### src/rtl/wb_ram_arbiter.sv
// Round-robin Wishbone B3 arbiter sharing one RAM slave port.
// Grant is held for a full bus cycle; a watchdog errors out stuck accesses.
module wb_ram_arbiter #(
  parameter int NUM_MASTERS = 3,
  parameter int AW          = 32,
  parameter int DW          = 32,
  parameter int TIMEOUT     = 255
) (
  input  logic                        wb_clk_i,
  input  logic                        wb_rst_i,
  input  logic [NUM_MASTERS*AW-1:0]   m_adr_i,
  input  logic [NUM_MASTERS*DW-1:0]   m_dat_i,
  input  logic [NUM_MASTERS*DW/8-1:0] m_sel_i,
  input  logic [NUM_MASTERS-1:0]      m_we_i,
  input  logic [NUM_MASTERS-1:0]      m_cyc_i,
  input  logic [NUM_MASTERS-1:0]      m_stb_i,
  input  logic [NUM_MASTERS*3-1:0]    m_cti_i,
  input  logic [NUM_MASTERS*2-1:0]    m_bte_i,
  output logic [DW-1:0]               m_dat_o,
  output logic [NUM_MASTERS-1:0]      m_ack_o,
  output logic [NUM_MASTERS-1:0]      m_err_o,
  output logic [AW-1:0]               s_adr_o,
  output logic [DW-1:0]               s_dat_o,
  output logic [DW/8-1:0]             s_sel_o,
  output logic                        s_we_o,
  output logic                        s_cyc_o,
  output logic                        s_stb_o,
  output logic [2:0]                  s_cti_o,
  output logic [1:0]                  s_bte_o,
  input  logic [DW-1:0]               s_dat_i,
  input  logic                        s_ack_i,
  input  logic                        s_err_i,
  output logic [NUM_MASTERS-1:0]      grant_o
);

  localparam int SW = DW / 8;
  localparam int LW = $clog2(NUM_MASTERS);
  localparam int CW = (TIMEOUT > 0) ? $clog2(TIMEOUT + 1) : 1;
  localparam logic [CW-1:0] TO = CW'(TIMEOUT);

  typedef enum logic {
    IDLE,
    BUSY
  } state_t;

  state_t                 r_state;
  state_t                 w_state_nxt;
  logic [NUM_MASTERS-1:0] r_grant;
  logic [NUM_MASTERS-1:0] w_grant_nxt;
  logic [LW-1:0]          r_gidx;
  logic [LW-1:0]          w_gidx_nxt;
  logic [LW-1:0]          r_last;
  logic [LW-1:0]          w_last_nxt;
  logic [CW-1:0]          r_wd_cnt;
  logic [CW-1:0]          w_wd_cnt_nxt;

  logic                   w_busy;
  logic                   w_gcyc;
  logic                   w_gstb;
  logic                   w_wd_fire;
  logic                   w_wd_err;
  logic                   w_pick_vld;
  logic [LW-1:0]          w_pick;
  int                     w_best;

  assign w_busy = (r_state == BUSY);

  // Smallest rotated distance from (last+1) wins.
  always_comb begin
    w_pick_vld = 1'b0;
    w_pick     = '0;
    w_best     = NUM_MASTERS;
    for (int j = 0; j < NUM_MASTERS; j++) begin
      if (m_cyc_i[j] &&
          ((j - int'(r_last) - 1 + 2 * NUM_MASTERS) % NUM_MASTERS) < w_best) begin
        w_best     = (j - int'(r_last) - 1 + 2 * NUM_MASTERS) % NUM_MASTERS;
        w_pick     = LW'(j);
        w_pick_vld = 1'b1;
      end
    end
  end

  always_comb begin
    s_adr_o = '0;
    s_dat_o = '0;
    s_sel_o = '0;
    s_we_o  = 1'b0;
    s_cti_o = '0;
    s_bte_o = '0;
    w_gcyc  = 1'b0;
    w_gstb  = 1'b0;
    for (int j = 0; j < NUM_MASTERS; j++) begin
      if (r_gidx == LW'(j)) begin
        s_adr_o = m_adr_i[j*AW +: AW];
        s_dat_o = m_dat_i[j*DW +: DW];
        s_sel_o = m_sel_i[j*SW +: SW];
        s_we_o  = m_we_i[j];
        s_cti_o = m_cti_i[j*3 +: 3];
        s_bte_o = m_bte_i[j*2 +: 2];
        w_gcyc  = m_cyc_i[j];
        w_gstb  = m_stb_i[j];
      end
    end
  end

  // Strobe is masked in the firing cycle so the RAM sees no extra access.
  assign w_wd_fire = (TIMEOUT != 0) && w_busy && (r_wd_cnt == TO);
  assign w_wd_err  = w_wd_fire & ~s_ack_i;

  assign s_cyc_o = w_busy & w_gcyc;
  assign s_stb_o = w_busy & w_gstb & ~w_wd_fire;
  assign m_dat_o = s_dat_i;
  assign m_ack_o = r_grant & {NUM_MASTERS{s_ack_i}};
  assign m_err_o = r_grant & {NUM_MASTERS{s_err_i | w_wd_err}};
  assign grant_o = r_grant;

  always_comb begin
    w_state_nxt = r_state;
    w_grant_nxt = r_grant;
    w_gidx_nxt  = r_gidx;
    w_last_nxt  = r_last;
    unique case (r_state)
      IDLE: begin
        if (w_pick_vld) begin
          w_state_nxt         = BUSY;
          w_grant_nxt         = '0;
          w_grant_nxt[w_pick] = 1'b1;
          w_gidx_nxt          = w_pick;
        end
      end
      BUSY: begin
        if (!w_gcyc) begin
          w_state_nxt = IDLE;
          w_grant_nxt = '0;
          w_last_nxt  = r_gidx;
        end
      end
      default: w_state_nxt = IDLE;
    endcase
  end

  always_comb begin
    w_wd_cnt_nxt = '0;
    if ((TIMEOUT != 0) && w_busy && w_gcyc && s_stb_o &&
        !s_ack_i && !s_err_i)
      w_wd_cnt_nxt = r_wd_cnt + 1'b1;
  end

  always_ff @(posedge wb_clk_i) begin
    if (wb_rst_i) begin
      r_state  <= IDLE;
      r_grant  <= '0;
      r_gidx   <= '0;
      r_last   <= LW'(NUM_MASTERS - 1);
      r_wd_cnt <= '0;
    end else begin
      r_state  <= w_state_nxt;
      r_grant  <= w_grant_nxt;
      r_gidx   <= w_gidx_nxt;
      r_last   <= w_last_nxt;
      r_wd_cnt <= w_wd_cnt_nxt;
    end
  end

endmodule

### config.mk
export PLATFORM = ihp-sg13g2
export DESIGN_NAME = wb_ram_arbiter
export DESIGN_NICKNAME = d
export VERILOG_FILES = /design/src/rtl/wb_ram_arbiter.sv
export SDC_FILE = /design/constraint.sdc
export NUM_CORES = 1
export LEC_CHECK = 0
export ABC_AREA = 1
export BUFFER_PORTS_ARGS = -buffer_cell sg13g2_buf_2
export CORE_MARGIN = 24
export CORE_UTILIZATION = 34
export DETAILED_ROUTE_END_ITERATION = 12
export GPL_ROUTABILITY_DRIVEN = 0
export PLACE_DENSITY = 0.81
export SLEW_MARGIN = 20
export SYNTH_ARGS = -nofsm -noshare
export SYNTH_HDL_FRONTEND = slang
export SYNTH_SLANG_ARGS = --single-unit
### constraint.sdc
create_clock -name wb_clk_i -period 1.3 [get_ports wb_clk_i]
set_input_delay 0.065 -clock wb_clk_i [delete_from_list [all_inputs] [get_ports wb_clk_i]]
set_output_delay 0.065 -clock wb_clk_i [all_outputs]
set_load 0.05 [all_outputs]
### ihp-sg13g2_excerpts/config.mk
# Excerpt of ihp-sg13g2/config.mk
# A value set with ?= is a default, which the design's own settings replace.
export DONT_USE_CELLS += \
sg13g2_lgcp_1 \
sg13g2_sighold \
sg13g2_slgcp_1 \
sg13g2_dfrbp_2
export CORE_MARGIN ?= 17.5
export PLACE_DENSITY ?= 0.65
export MIN_ROUTING_LAYER    ?= Metal2
export MAX_ROUTING_LAYER    ?= Metal5
### ihp-sg13g2_excerpts/tech.lef
# Excerpt of ihp-sg13g2/lef/sg13g2_tech.lef
LAYER Metal1
  TYPE ROUTING ;
  DIRECTION HORIZONTAL ;
  PITCH 0.42 ;
  WIDTH 0.16 ;
END Metal1
LAYER Metal2
  TYPE ROUTING ;
  DIRECTION VERTICAL ;
  PITCH 0.48 ;
  WIDTH 0.20 ;
END Metal2
LAYER Metal3
  TYPE ROUTING ;
  DIRECTION HORIZONTAL ;
  PITCH 0.42 ;
  WIDTH 0.20 ;
END Metal3
LAYER Metal4
  TYPE ROUTING ;
  DIRECTION VERTICAL ;
  PITCH 0.48 ;
  WIDTH 0.20 ;
END Metal4
LAYER Metal5
  TYPE ROUTING ;
  DIRECTION HORIZONTAL ;
  PITCH 0.42 ;
  WIDTH 0.20 ;
END Metal5
# Excerpt of ihp-sg13g2/lef/sg13g2_stdcell.lef
SITE CoreSite
  CLASS CORE ;
  SIZE 0.48 BY 3.78 ;
END CoreSite
### ihp-sg13g2_excerpts/setRC.tcl
# Excerpt of ihp-sg13g2/setRC.tcl
# Resistance in kohm and capacitance in pF, per um of wire. Final timing uses extracted values instead.
set_layer_rc -layer Metal2 -resistance 2.53519E-03 -capacitance 1.69121E-04
set_layer_rc -layer Metal3 -resistance 1.54329E-03 -capacitance 1.82832E-04
set_layer_rc -layer Metal4 -resistance 6.31424E-04 -capacitance 1.66454E-04
set_layer_rc -layer Metal5 -resistance 6.84051E-04 -capacitance 8.57431E-05
set_wire_rc -signal -resistance 2.07259E-03 -capacitance 1.73072E-04
set_wire_rc -clock -resistance 2.48603E-03 -capacitance 1.44812E-04
### ihp-sg13g2_excerpts/cells.lib
/* An excerpt, not the whole library; the values are those that the flow read. Cells: for some kinds
   of gate, the type with the most instances after synthesis of the first run. It also covers part
   of the worst setup path after synthesis of the first run. Delay tables are given for some arcs of
   that path. Further tables are examples, with their first few index points only. Everything else
   is left out. */
/* ihp-sg13g2/lib/sg13g2_stdcell_typ_1p20V_25C.lib */
library (sg13g2_stdcell_typ_1p20V_25C) {
  delay_model : table_lookup;
  capacitive_load_unit (1,pf);
  leakage_power_unit : "1pW";
  time_unit : "1ns";
  voltage_unit : "1V";
  nom_temperature : 25;
  nom_voltage : 1.2;
  operating_conditions (sg13g2_stdcell_typ_1p20V_25C) {
    process : 1;
    temperature : 25;
    voltage : 1.2;
  }
  power_lut_template (POWER_7x7ds1) {
    variable_1 : input_transition_time;
    variable_2 : total_output_net_capacitance;
  }
  lu_table_template (TIMING_DELAY_7x7ds1) {
    variable_1 : input_net_transition;
    variable_2 : total_output_net_capacitance;
  }
  power_lut_template (passive_POWER_7x1ds1) {
    variable_1 : input_transition_time;
  }
  cell (sg13g2_a21oi_1) {
    area : 9.072;
    pin (Y) {
      direction : "output";
      function : "!((A1*A2)+B1)";
      max_capacitance : 0.3;
      timing () {
        related_pin : "A1";
        timing_sense : negative_unate;
        timing_type : combinational;
        cell_rise (TIMING_DELAY_7x7ds1) {
          index_1 ("0.0186, 0.0966, 0.174, 0.3294, 0.6408, 1.263, 2.5074");
          index_2 ("0.001, 0.0234, 0.039, 0.0648, 0.108, 0.18, 0.3");
          values ( \
            "0.0469102, 0.178703, 0.268736, 0.417645, 0.666346, 1.08112, 1.77306", \
            "0.0726478, 0.211162, 0.301619, 0.450773, 0.700058, 1.11469, 1.80719", \
            "0.0867366, 0.238452, 0.33006, 0.479457, 0.728737, 1.14493, 1.8359", \
            "0.104241, 0.286579, 0.384197, 0.536899, 0.787412, 1.20277, 1.8944", \
            "0.123357, 0.362764, 0.476565, 0.644055, 0.90416, 1.32262, 2.015", \
            "0.142695, 0.469674, 0.613915, 0.814119, 1.10644, 1.5496, 2.25152", \
            "0.167298, 0.610371, 0.806202, 1.06678, 1.42268, 1.93598, 2.69387" \
          );
        }
      }
    }
    pin (A1) {
      direction : "input";
      capacitance : 0.00301392;
      rise_capacitance : 0.00298592;
      fall_capacitance : 0.00304192;
    }
    pin (A2) {
      direction : "input";
      capacitance : 0.00304949;
      rise_capacitance : 0.00309582;
      fall_capacitance : 0.00300316;
    }
    pin (B1) {
      direction : "input";
      capacitance : 0.00287829;
      rise_capacitance : 0.0029488;
      fall_capacitance : 0.00280779;
    }
  }
  cell (sg13g2_buf_1) {
    area : 7.2576;
    cell_leakage_power : 110.317;
    pin (X) {
      direction : "output";
      function : "A";
      max_capacitance : 0.3;
    }
    pin (A) {
      direction : "input";
      capacitance : 0.00226339;
      rise_capacitance : 0.00229273;
      fall_capacitance : 0.00223405;
    }
  }
  cell (sg13g2_dfrbpq_1) {
    area : 48.9888;
    cell_leakage_power : 510.516;
    pin (Q) {
      direction : "output";
      function : "IQ";
      max_capacitance : 0.3;
    }
    pin (CLK) {
      direction : "input";
      capacitance : 0.00276968;
      rise_capacitance : 0.00296935;
      fall_capacitance : 0.00253673;
      internal_power () {
        rise_power (passive_POWER_7x1ds1) {
          index_1 ("0.0186, 0.0966, 0.174");
          values ( \
            "0.0110468, 0.0106605, 0.0106869" \
          );
        }
      }
    }
    pin (D) {
      direction : "input";
      capacitance : 0.00141962;
      rise_capacitance : 0.00140953;
      fall_capacitance : 0.00142972;
    }
    pin (RESET_B) {
      direction : "input";
      capacitance : 0.00508666;
      rise_capacitance : 0.00509659;
      fall_capacitance : 0.00507838;
    }
    ff (IQ,IQN) {
      clear : "RESET_B'";
      clocked_on : "CLK";
      next_state : "D";
    }
  }
  cell (sg13g2_inv_1) {
    area : 5.4432;
    cell_leakage_power : 63.0032;
    pin (Y) {
      direction : "output";
      function : "!(A)";
      max_capacitance : 0.3;
    }
    pin (A) {
      direction : "input";
      capacitance : 0.00286745;
      rise_capacitance : 0.0029192;
      fall_capacitance : 0.00281571;
    }
  }
  cell (sg13g2_nand2_1) {
    area : 7.2576;
    cell_leakage_power : 81.2456;
    pin (Y) {
      direction : "output";
      function : "!(A*B)";
      max_capacitance : 0.3;
      internal_power () {
        related_pin : "B";
        rise_power (POWER_7x7ds1) {
          index_1 ("0.0186, 0.0966, 0.174");
          index_2 ("0.001, 0.0234");
          values ( \
            "0.00191815, 0.00206323", \
            "0.00176814, 0.00192937", \
            "0.00188254, 0.00186873" \
          );
        }
      }
    }
    pin (A) {
      direction : "input";
      capacitance : 0.00288593;
      rise_capacitance : 0.00292764;
      fall_capacitance : 0.00284422;
    }
    pin (B) {
      direction : "input";
      capacitance : 0.00297812;
      rise_capacitance : 0.00309603;
      fall_capacitance : 0.0028602;
    }
  }
  cell (sg13g2_nand3_1) {
    area : 9.072;
    pin (Y) {
      direction : "output";
      function : "!(A*B*C)";
      max_capacitance : 0.3;
      timing () {
        related_pin : "A";
        timing_sense : negative_unate;
        timing_type : combinational;
        cell_fall (TIMING_DELAY_7x7ds1) {
          index_1 ("0.0186, 0.0966, 0.174, 0.3294, 0.6408, 1.263, 2.5074");
          index_2 ("0.001, 0.0234, 0.039, 0.0648, 0.108, 0.18, 0.3");
          values ( \
            "0.0439296, 0.180243, 0.273306, 0.426913, 0.684112, 1.11264, 1.82685", \
            "0.0694206, 0.217081, 0.310674, 0.464647, 0.722055, 1.15111, 1.86538", \
            "0.0856332, 0.252329, 0.347774, 0.502035, 0.759518, 1.18809, 1.90242", \
            "0.108146, 0.311207, 0.416124, 0.575859, 0.834069, 1.2623, 1.97746", \
            "0.140848, 0.401689, 0.527262, 0.708536, 0.98259, 1.41476, 2.12781", \
            "0.187646, 0.531913, 0.692326, 0.915855, 1.23504, 1.70455, 2.43509", \
            "0.254861, 0.712685, 0.926169, 1.21319, 1.61689, 2.17871, 2.99382" \
          );
        }
      }
    }
    pin (A) {
      direction : "input";
      capacitance : 0.00287977;
      rise_capacitance : 0.00291574;
      fall_capacitance : 0.0028438;
    }
    pin (B) {
      direction : "input";
      capacitance : 0.00300949;
      rise_capacitance : 0.00311491;
      fall_capacitance : 0.00290407;
    }
    pin (C) {
      direction : "input";
      capacitance : 0.00297917;
      rise_capacitance : 0.00310025;
      fall_capacitance : 0.00285809;
    }
  }
  cell (sg13g2_nor2_1) {
    area : 7.2576;
    cell_leakage_power : 82.9235;
    pin (Y) {
      direction : "output";
      function : "!(A+B)";
      max_capacitance : 0.3;
    }
    pin (A) {
      direction : "input";
      capacitance : 0.00304068;
      rise_capacitance : 0.00301218;
      fall_capacitance : 0.00306918;
    }
    pin (B) {
      direction : "input";
      capacitance : 0.00291906;
      rise_capacitance : 0.00299277;
      fall_capacitance : 0.00284534;
    }
  }
  cell (sg13g2_nor2b_2) {
    area : 12.7008;
    pin (Y) {
      direction : "output";
      function : "!(A+!B_N)";
      max_capacitance : 0.6;
      timing () {
        related_pin : "A";
        timing_sense : negative_unate;
        timing_type : combinational;
        cell_rise (TIMING_DELAY_7x7ds1) {
          index_1 ("0.0186, 0.0966, 0.174, 0.3294, 0.6408, 1.263, 2.5074");
          index_2 ("0.001, 0.0468, 0.078, 0.1296, 0.216, 0.36, 0.6");
          values ( \
            "0.0307219, 0.166918, 0.257092, 0.405377, 0.653767, 1.06762, 1.75655", \
            "0.0513053, 0.202243, 0.292557, 0.441398, 0.690123, 1.10406, 1.79484", \
            "0.0617032, 0.235822, 0.327424, 0.476224, 0.724669, 1.13937, 1.82792", \
            "0.0761514, 0.293664, 0.394833, 0.548381, 0.797729, 1.21153, 1.90119", \
            "0.0947806, 0.380969, 0.505954, 0.681406, 0.944173, 1.36145, 2.05083", \
            "0.118572, 0.500238, 0.662401, 0.883606, 1.19224, 1.64553, 2.34493", \
            "0.148311, 0.654464, 0.874507, 1.16672, 1.56439, 2.11179, 2.89584" \
          );
        }
      }
    }
    pin (A) {
      direction : "input";
      capacitance : 0.00567165;
      rise_capacitance : 0.00582798;
      fall_capacitance : 0.00551533;
    }
    pin (B_N) {
      direction : "input";
      capacitance : 0.00268047;
      rise_capacitance : 0.00272502;
      fall_capacitance : 0.00263592;
    }
  }
}
### The excerpt's cells in the synthesized netlist of the first run

Instances and area:

| cell type | number | area of all instances (µm²) |
|---|---|---|
| nand2_1 | 238 | 1,727.3 |
| nand3_1 | 81 | 734.8 |
| buf_1 | 57 | 413.7 |
| nor2_1 | 17 | 123.4 |
| dfrbpq_1 | 16 | 783.8 |
| inv_1 | 15 | 81.6 |
| a21oi_1 | 12 | 108.9 |
| nor2b_2 | 1 | 12.7 |
| types not in the excerpt (15) | 27 | 293.9 |
| total | 464 | 4,280.1 |

### Worst setup path after synthesis of the first run, arc by arc

OpenSTA, ideal clock, no wires.

| start of the path | value |
|---|---|
| path type | register to output |
| launch clock arrival | 0.0000 ns |

Arc by arc:

| cell type | timing arc | edges | slew at the input (ns) | output load (pF) | arc delay (ns) |
|---|---|---|---|---|---|
| dfrbpq_1 | CLK->Q | rise->rise | 0.0000 | 0.0144 | 0.1862 |
| nand2_2 | A->Y | rise->fall | 0.0684 | 0.0136 | 0.0725 |
| nor3_2 | C->Y | fall->rise | 0.0600 | 0.0140 | 0.1184 |
| nand3_1 | A->Y | rise->fall | 0.1274 | 0.0135 | 0.1623 |
| nor2b_2 | A->Y | fall->rise | 0.1454 | 0.0137 | 0.1038 |
| nand3_1 | A->Y | rise->fall | 0.0928 | 0.0091 | 0.1216 |
| a21oi_1 | A1->Y | fall->rise | 0.1078 | 0.0500 | 0.3694 |

| at the end point | value |
|---|---|
| data arrival time | 1.1341 ns |
| required time | 1.2350 ns |
| path slack | 0.1009 ns |

==> run summary, run 1 <==
====================================================================================================
Outcome                                                                                    completed
Overflow left after global routing                                                                 0
Mapped Avg Cell Area                                                                      9.225 um^2
Depth of the CTS H-tree                                                                            2
Drt initial violations                                                                           252
Critical path, cell by cell                                                             nand2_2 > nor3_2 > nand3_1 > nor2b_2 > nand3_1 > buf_4 > a21oi_2 > buf_8
Power per Cell Area                                                                     323.0 mW/mm^2
Number of fill cells in the layout                                                               735
Global-route wire length before repair                                                     31,520 um
Total routing resource utilization after global routing                                       11.20%
Horiz. Die Dim                                                                              160.2 um
Final cycle utilization of the critical path                                                  99.42%
Most common cell after layout, fill and taps aside                                      sg13g2_buf_2
Top cell by count, worst path                                                           sg13g2_nand3_1
Proportion of layout cells with a drive suffix above 1                                        45.35%
Cell types with the largest area share after synthesis                                  sg13g2_nand2_1 (40%), sg13g2_dfrbpq_1 (18%), sg13g2_nand3_1 (17%)
Tap cells                                                                                          0
Post-Route Skew                                                                             2.358 ps
Lkg Pwr                                                                                     339.3 nW
Clock-pin slew reported for the worst setup and hold paths after clock tree synthesis          40 ps
Antenna violations before repair                                                                   0
Overall die area                                                                        0.02566 mm^2
Class of the most critical setup path                                                        reg2out
Post-Synthesis Cell Area                                                                0.004280 mm^2
Worst slack after detailed placement                                                        95.26 ps
Drt first pass iters                                                                               4
Clock latency of the later-clocked register in the worst-skew pair                            180 ps
Remaining number of nets flagged by the antenna check after routing                                0
DR WL/cell                                                                                  28.65 um
Net count of the finished layout                                                               1,062
CTS Root Cell                                                                           sg13g2_buf_4
Fin. Hold Viols                                                                                    0
Post-Route WL                                                                              22,810 um
Area taken by flip-flops and latches                                                      791.1 um^2
Yosys top cell by area                                                                  sg13g2_nand2_1
Type of destination of the critical path                                                primary output
Number of antenna cells inserted                                                                   0
Netlist cell types                                                                                23
Share of synthesized area occupied by flip-flops and latches                                  18.31%
Largest net degree at the start of global routing                                                  9
Area share of the largest cell type after synthesis                                           40.36%
Kind of path behind the tightest hold check                                                   in2out
Area growth syn-to-layout                                                                     76.18%
CTS tree                                                                                       built
Sum of buffers and inverters on the critical path                                                  2
Vertical die dimension                                                                      160.2 um
Final slew viol count                                                                              0
Starting density of the core                                                                  34.91%
Most used flip-flop cell after synthesis                                                sg13g2_dfrbpq_1
Total power                                                                                 2.436 mW
Footprint of the multi-input gates                                                      0.002999 mm^2
Cell family with the largest share of critical-path delay                               simple AND/OR/NAND/NOR gates
Timing-limited maximum frequency                                                           773.7 MHz
Arrival time reported for the critical path endpoint                                         1230 ps
Max-slew headroom at the worst pin                                                            86.00%
Final setup vio count                                                                              0
Cell count after synthesis                                                                       464
Final WS setup                                                                              7.554 ps
Deepest clock path buffer count                                                                    2
Core footprint                                                                          0.01226 mm^2
Worst-Margin Slew                                                                           350.9 ps
Number of synthesized register bits                                                               16
PortBufs                                                                                         316
Final HPWL from detailed placement                                                         20,330 um
Count of maximum capacitance violations                                                            0
Slowest CP cell                                                                         sg13g2_dfrbpq_2
Max incr delay on CP                                                                          200 ps
Final critical delay including setup and external delays                                     1292 ps
Count of yosys warnings during synthesis                                                           1
Number of max-fanout violations in the final report                                                0
Number of global-route vias before repair                                                      3,930
Count of unresolved DRC violations after routing                                                   0
Via total after detailed routing                                                               4,088
Clock sinks                                                                                       16
Inserted Clock Buffers                                                                             5
Startpoint class of the critical path                                                       register
Setup repair after global routing missed its margin                                             true
Via-to-Cell Ratio                                                                              5.136
Worst ir drop on vdd                                                                        7.726 mV
Critical Path RT                                                                             1240 ps
IO Count                                                                                         381
Cell row count                                                                                    29
Most frequent cells in the layout                                                       sg13g2_buf_2 (320), sg13g2_nand2_1 (238), sg13g2_nand3_1 (81), sg13g2_buf_1 (29), sg13g2_buf_4 (20)
Crit-path max FO                                                                                   3
====================================================================================================
worst paths after layout:
kind	from	to	slack, ps	cells after the start
setup / recovery	r_wd_cnt[0]$_SDFF_PP0_	m_err_o[1]	8	8
hold / removal	s_dat_i[0]	m_dat_o[0]	130	0
setup reg to reg	r_gidx[0]$_SDFFE_PP0P_	r_wd_cnt[4]$_SDFF_PP0_	110	9
hold reg to reg	r_wd_cnt[0]$_SDFF_PP0_	r_wd_cnt[0]$_SDFF_PP0_	280	1
through the flow:
stage / TNS (ps) / std cells / area (um^2) / utilization (%) / hold slack (ps)
detailed placement: 0 / 784 / 7214 / 58.84 / 130.2
floorplan: 0 / 479 / 4389 / - / 232.5
global route: -107.4 / 796 / 7541 / 61.51 / 130.4
global placement: 0 / 784 / 7214 / 58.84 / 130.2
finish: 0 / 796 / 7541 / 61.51 / 130.0
CTS: -7.993 / 791 / 7394 / 60.31 / 130.2
cell type report:
type	instances	share of cell area, %
multi-input cells	373	39.77
flip-flops and latches	16	10.49
clock buffers	5	0.9625
tie cells	16	1.540
repair buffers	370	46.05
inverters	16	1.179
power by group:
group	total (mW)	switching, mW	internal [mW]
Clock	0.252	0.111	0.141
Combinational	1.49	0.948	0.537
Sequential	0.699	0.0106	0.688
Total	2.44	1.07	1.37
sequential cells by signal (all words and copies together), names as in the netlist:
register,count
r_gidx,2
r_last,2
r_state,1
r_wd_cnt,8
grant_o,3
cell families (layout without fill, tap and decap cells):
kind of cell    Yosys count  in the layout  synth area share, %
other cells               1             16               0.1696
xor+xnor                  5              5                1.696
simple gates            351            351                63.97
buf+inv                  74            391                12.08
compound gates           17             17                3.772
flops                    16             16                18.31
synth_stat cells (2+ instances only):
master	n
sg13g2_nor2b_1	4
sg13g2_nand2b_1	3
sg13g2_nor3_1	2
sg13g2_nand2_2	2
sg13g2_nand3_1	81
sg13g2_nand2_1	238
sg13g2_xnor2_1	4
sg13g2_buf_1	57
sg13g2_a21oi_1	12
sg13g2_dfrbpq_1	16
sg13g2_o21ai_1	3
sg13g2_inv_1	15
sg13g2_nor2_1	17
routing by layer:
layer	GRT usage (%)	vias up	routed length [um]
Metal3	18.86	118	10780
Metal4	0.01748	4	569
Metal5	0	-	10
Metal2	26.76	1874	11450
Metal1	-	2092	-
repair_timing:
action / in CTS / in global routing
setup buffers: 2 / 5
pin swaps: 1 / 4
hold buffers: 0 / 0
gates resized for setup: 24 / 25
hold endpoints to repair: 0 / 0
endpoints found under the setup margin: 60 / 73
gates cloned: 0 / 0
(Power assumes the default switching activity.)
==> inputs of run 2 (changes only) <==
Settings changed: PLACE_DENSITY 0.81 to 0.86.
==> run 2 against run 1 <==
Net effect: register-to-register slack about the same; highest routed layer unchanged; clock skew about the same; wire length increased by 1.7%; largest power group unchanged; clock-buffer cell count unchanged; fmax increased by 1.7%; sequential share of layout area about the same; first-iteration DRC count decreased by 4.0%; critical path depth unchanged; final cell count increased by 1.0%; utilization decreased by 0.089 points.
==> run summary, run 2 (same netlist as run 1, synthesis figures left out) <==
====================================================================================================
Net count of the finished layout                                                               1,070   +0.75%
Kind of path behind the tightest hold check                                                   in2out
Worst reg-to-reg path cell count                                                                   9   unchanged
Depth of the CTS H-tree                                                                            2   unchanged
Post-Route WL                                                                              23,190 um   +1.7%
Area of all placed cells without fillers                                                0.007530 mm^2   -0.14%
Critical Path RT                                                                             1240 ps   about the same
Area growth syn-to-layout                                                                     75.92%
Class of the most critical setup path                                                        reg2out
Switching portion of total power                                                              44.36%   +0.44 points
Outcome                                                                                    completed
Via-to-Cell Ratio                                                                              5.215   +1.5%
Net Sw Power                                                                                1.077 mW   +0.63%
Drt first pass iters                                                                               5   +1
Via total after detailed routing                                                               4,193   +2.6%
IO Count                                                                                         381   unchanged
Top cell by count, worst path                                                           sg13g2_nand3_1
Most common cell after layout, fill and taps aside                                      sg13g2_buf_2
Lkg Pwr                                                                                     339.6 nW   about the same
Sequential Power Share                                                                         28.8%   about the same
Remaining number of nets flagged by the antenna check after routing                                0   unchanged
Final setup vio count                                                                              0   unchanged
Drt initial violations                                                                           242   -4.0%
Total routing resource utilization after global routing                                       11.36%   +0.16 points
Worst ir drop on vdd                                                                        8.245 mV   +6.7%
PortBufs                                                                                         316   unchanged
Startpoint class of the critical path                                                       register
Overall die area                                                                        0.02566 mm^2   unchanged
Max-slew headroom at the worst pin                                                            86.06%   about the same
Final slew viol count                                                                              0   unchanged
Cell row count                                                                                    29   unchanged
Clock sinks                                                                                       16   unchanged
Timing-limited maximum frequency                                                           786.5 MHz   +1.7%
Proportion of layout cells with a drive suffix above 1                                        44.28%   -1.1 points
Number of max-fanout violations in the final report                                                0   unchanged
Crit-path max FO                                                                                   3   unchanged
Critical path, cell by cell                                                             nand2_2 > nor3_2 > nand3_1 > nor2b_2 > nand3_1 > buf_1 > a21oi_2 > buf_8
Final critical delay including setup and external delays                                     1271 ps   -21.06 ps
Clock latency of the later-clocked register in the worst-skew pair                            180 ps   about the same
Slowest CP cell                                                                         sg13g2_dfrbpq_2
Arrival time reported for the critical path endpoint                                         1210 ps   -20 ps
Largest net degree at the start of global routing                                                  9   unchanged
Starting density of the core                                                                  34.91%   unchanged
Antenna violations before repair                                                                   0   unchanged
Tap cells                                                                                          0   unchanged
Final cycle utilization of the critical path                                                  97.80%   -1.6 points
Register name with the most flops                                                           r_wd_cnt
Hold depth                                                                                         0   unchanged
CTS Root Cell                                                                           sg13g2_buf_4
Overflow left after global routing                                                                 0   unchanged
Final HPWL from detailed placement                                                         20,890 um   +2.8%
Count of unresolved DRC violations after routing                                                   0   unchanged
Core footprint                                                                          0.01226 mm^2   unchanged
CTS tree                                                                                       built
Gate power share                                                                               60.9%   about the same
Setup repair after global routing missed its margin                                             true
Vertical die dimension                                                                      160.2 um   unchanged
Count of maximum capacitance violations                                                            0   unchanged
Utilization of the core after routing                                                         61.42%   -0.089 points
Clock-pin slew reported for the worst setup and hold paths after clock tree synthesis          40 ps   about the same
Horiz. Die Dim                                                                              160.2 um   unchanged
Global-route wire length before repair                                                     32,030 um   +1.6%
Placed inst area                                                                        0.007272 mm^2   +0.80%
Type of destination of the critical path                                                primary output
Fin. Hold Viols                                                                                    0   unchanged
Power per Cell Area                                                                     322.3 mW/mm^2   -0.22%
Post-Route Skew                                                                             2.161 ps   -0.1967 ps
Worst-Margin Slew                                                                           349.5 ps   -1.396 ps
Number of antenna cells inserted                                                                   0   unchanged
Number of hold buffers added after cts                                                             0   unchanged
Slack of the worst reg-to-reg path                                                            120 ps   about the same
Max incr delay on CP                                                                          200 ps   about the same
Int Pwr                                                                                     1.350 mW   -1.1%
Inserted Clock Buffers                                                                             5   unchanged
Most frequent cells in the layout                                                       sg13g2_buf_2 (324), sg13g2_nand2_1 (238), sg13g2_nand3_1 (81), sg13g2_buf_1 (42), sg13g2_tiehi (16)
DR WL/cell                                                                                  28.84 um   +0.66%
Part of the power in the clock network                                                         10.2%   about the same
Max reg flops                                                                                      8   unchanged
Number of global-route vias before repair                                                      4,095   +4.2%
Deepest clock path buffer count                                                                    2   unchanged
====================================================================================================
==> run 2: layer usage <==
metal   vias to the layer above  GRT usage, %  part of all wire, %  wire length [um]
Metal5                        -             0                0.056                13
Metal4                        2       0.08740                  3.7               868
Metal3                      169         18.71                   46             10700
Metal2                     1907         27.60                   50             11600
Metal1                     2115             -                    -                 -
==> run 2: power groups by stage <==
stage | Sequential, mW | Combinational (mW) | Clock [mW]
after floorplan | 0.711 | 0.916 | 0
after global placement | 0.703 | 1.42 | 0
after detailed placement | 0.703 | 1.44 | 0
after CTS | 0.697 | 1.46 | 0.254
after global routing | 0.701 | 1.56 | 0.273
final | 0.700 | 1.48 | 0.249
==> run 2: what timing repair did <==
| action | CTS | global route |
|---|---|---|
| setup buffers | 2 | 8 |
| resized for setup | 9 | 21 |
| setup endpoints to repair | 66 | 77 |
| endpoints found under the hold margin | 0 | 0 |
| pin swaps | 3 | 5 |
==> run 2: cell type report <==
type,count,area (um^2)
fill,753,4730
timing repair buffer,378,3464
multi-input combinational,373,2997
tie,16,116.1
clock buffer,5,72.58
inverter,16,88.91
sequential,16,791.1
==> run 2: path summary, 6_finish.rpt <==
path                               start                endpoint
hold / removal               s_dat_i[11]             m_dat_o[11]
setup reg to reg  r_gidx[0]$_SDFFE_PP0P_  r_wd_cnt[5]$_SDFF_PP0_
setup / recovery  r_wd_cnt[0]$_SDFF_PP0_              m_err_o[0]
hold reg to reg   r_last[1]$_SDFFE_PP1P_  r_last[1]$_SDFFE_PP1P_
==> run 2: worst max-delay path, delay by kind of cell, from the launching register on <==
family	cells	cell delay (ps)
compound gates	1	80
buf+inv	2	210
flops	1	200
simple gates	5	520
==> run 2: per-stage QoR <==
| stage | setup slack, ps | power [mW] | hold WS, ps | cells | TNS, ps |
|---|---|---|---|---|---|
| final | 28.62 | 2.427 | 130.0 | 804 | 0 |
| after global routing | -86.65 | 2.536 | 130.3 | 804 | -200.3 |
| after CTS | -17.15 | 2.407 | 130.2 | 796 | -17.15 |
| after detailed placement | 84.17 | 2.148 | 130.2 | 789 | 0 |
| after global placement | 157.5 | 2.125 | 130.2 | 789 | 0 |
| after floorplan | 100.9 | 1.628 | 232.5 | 479 | 0 |
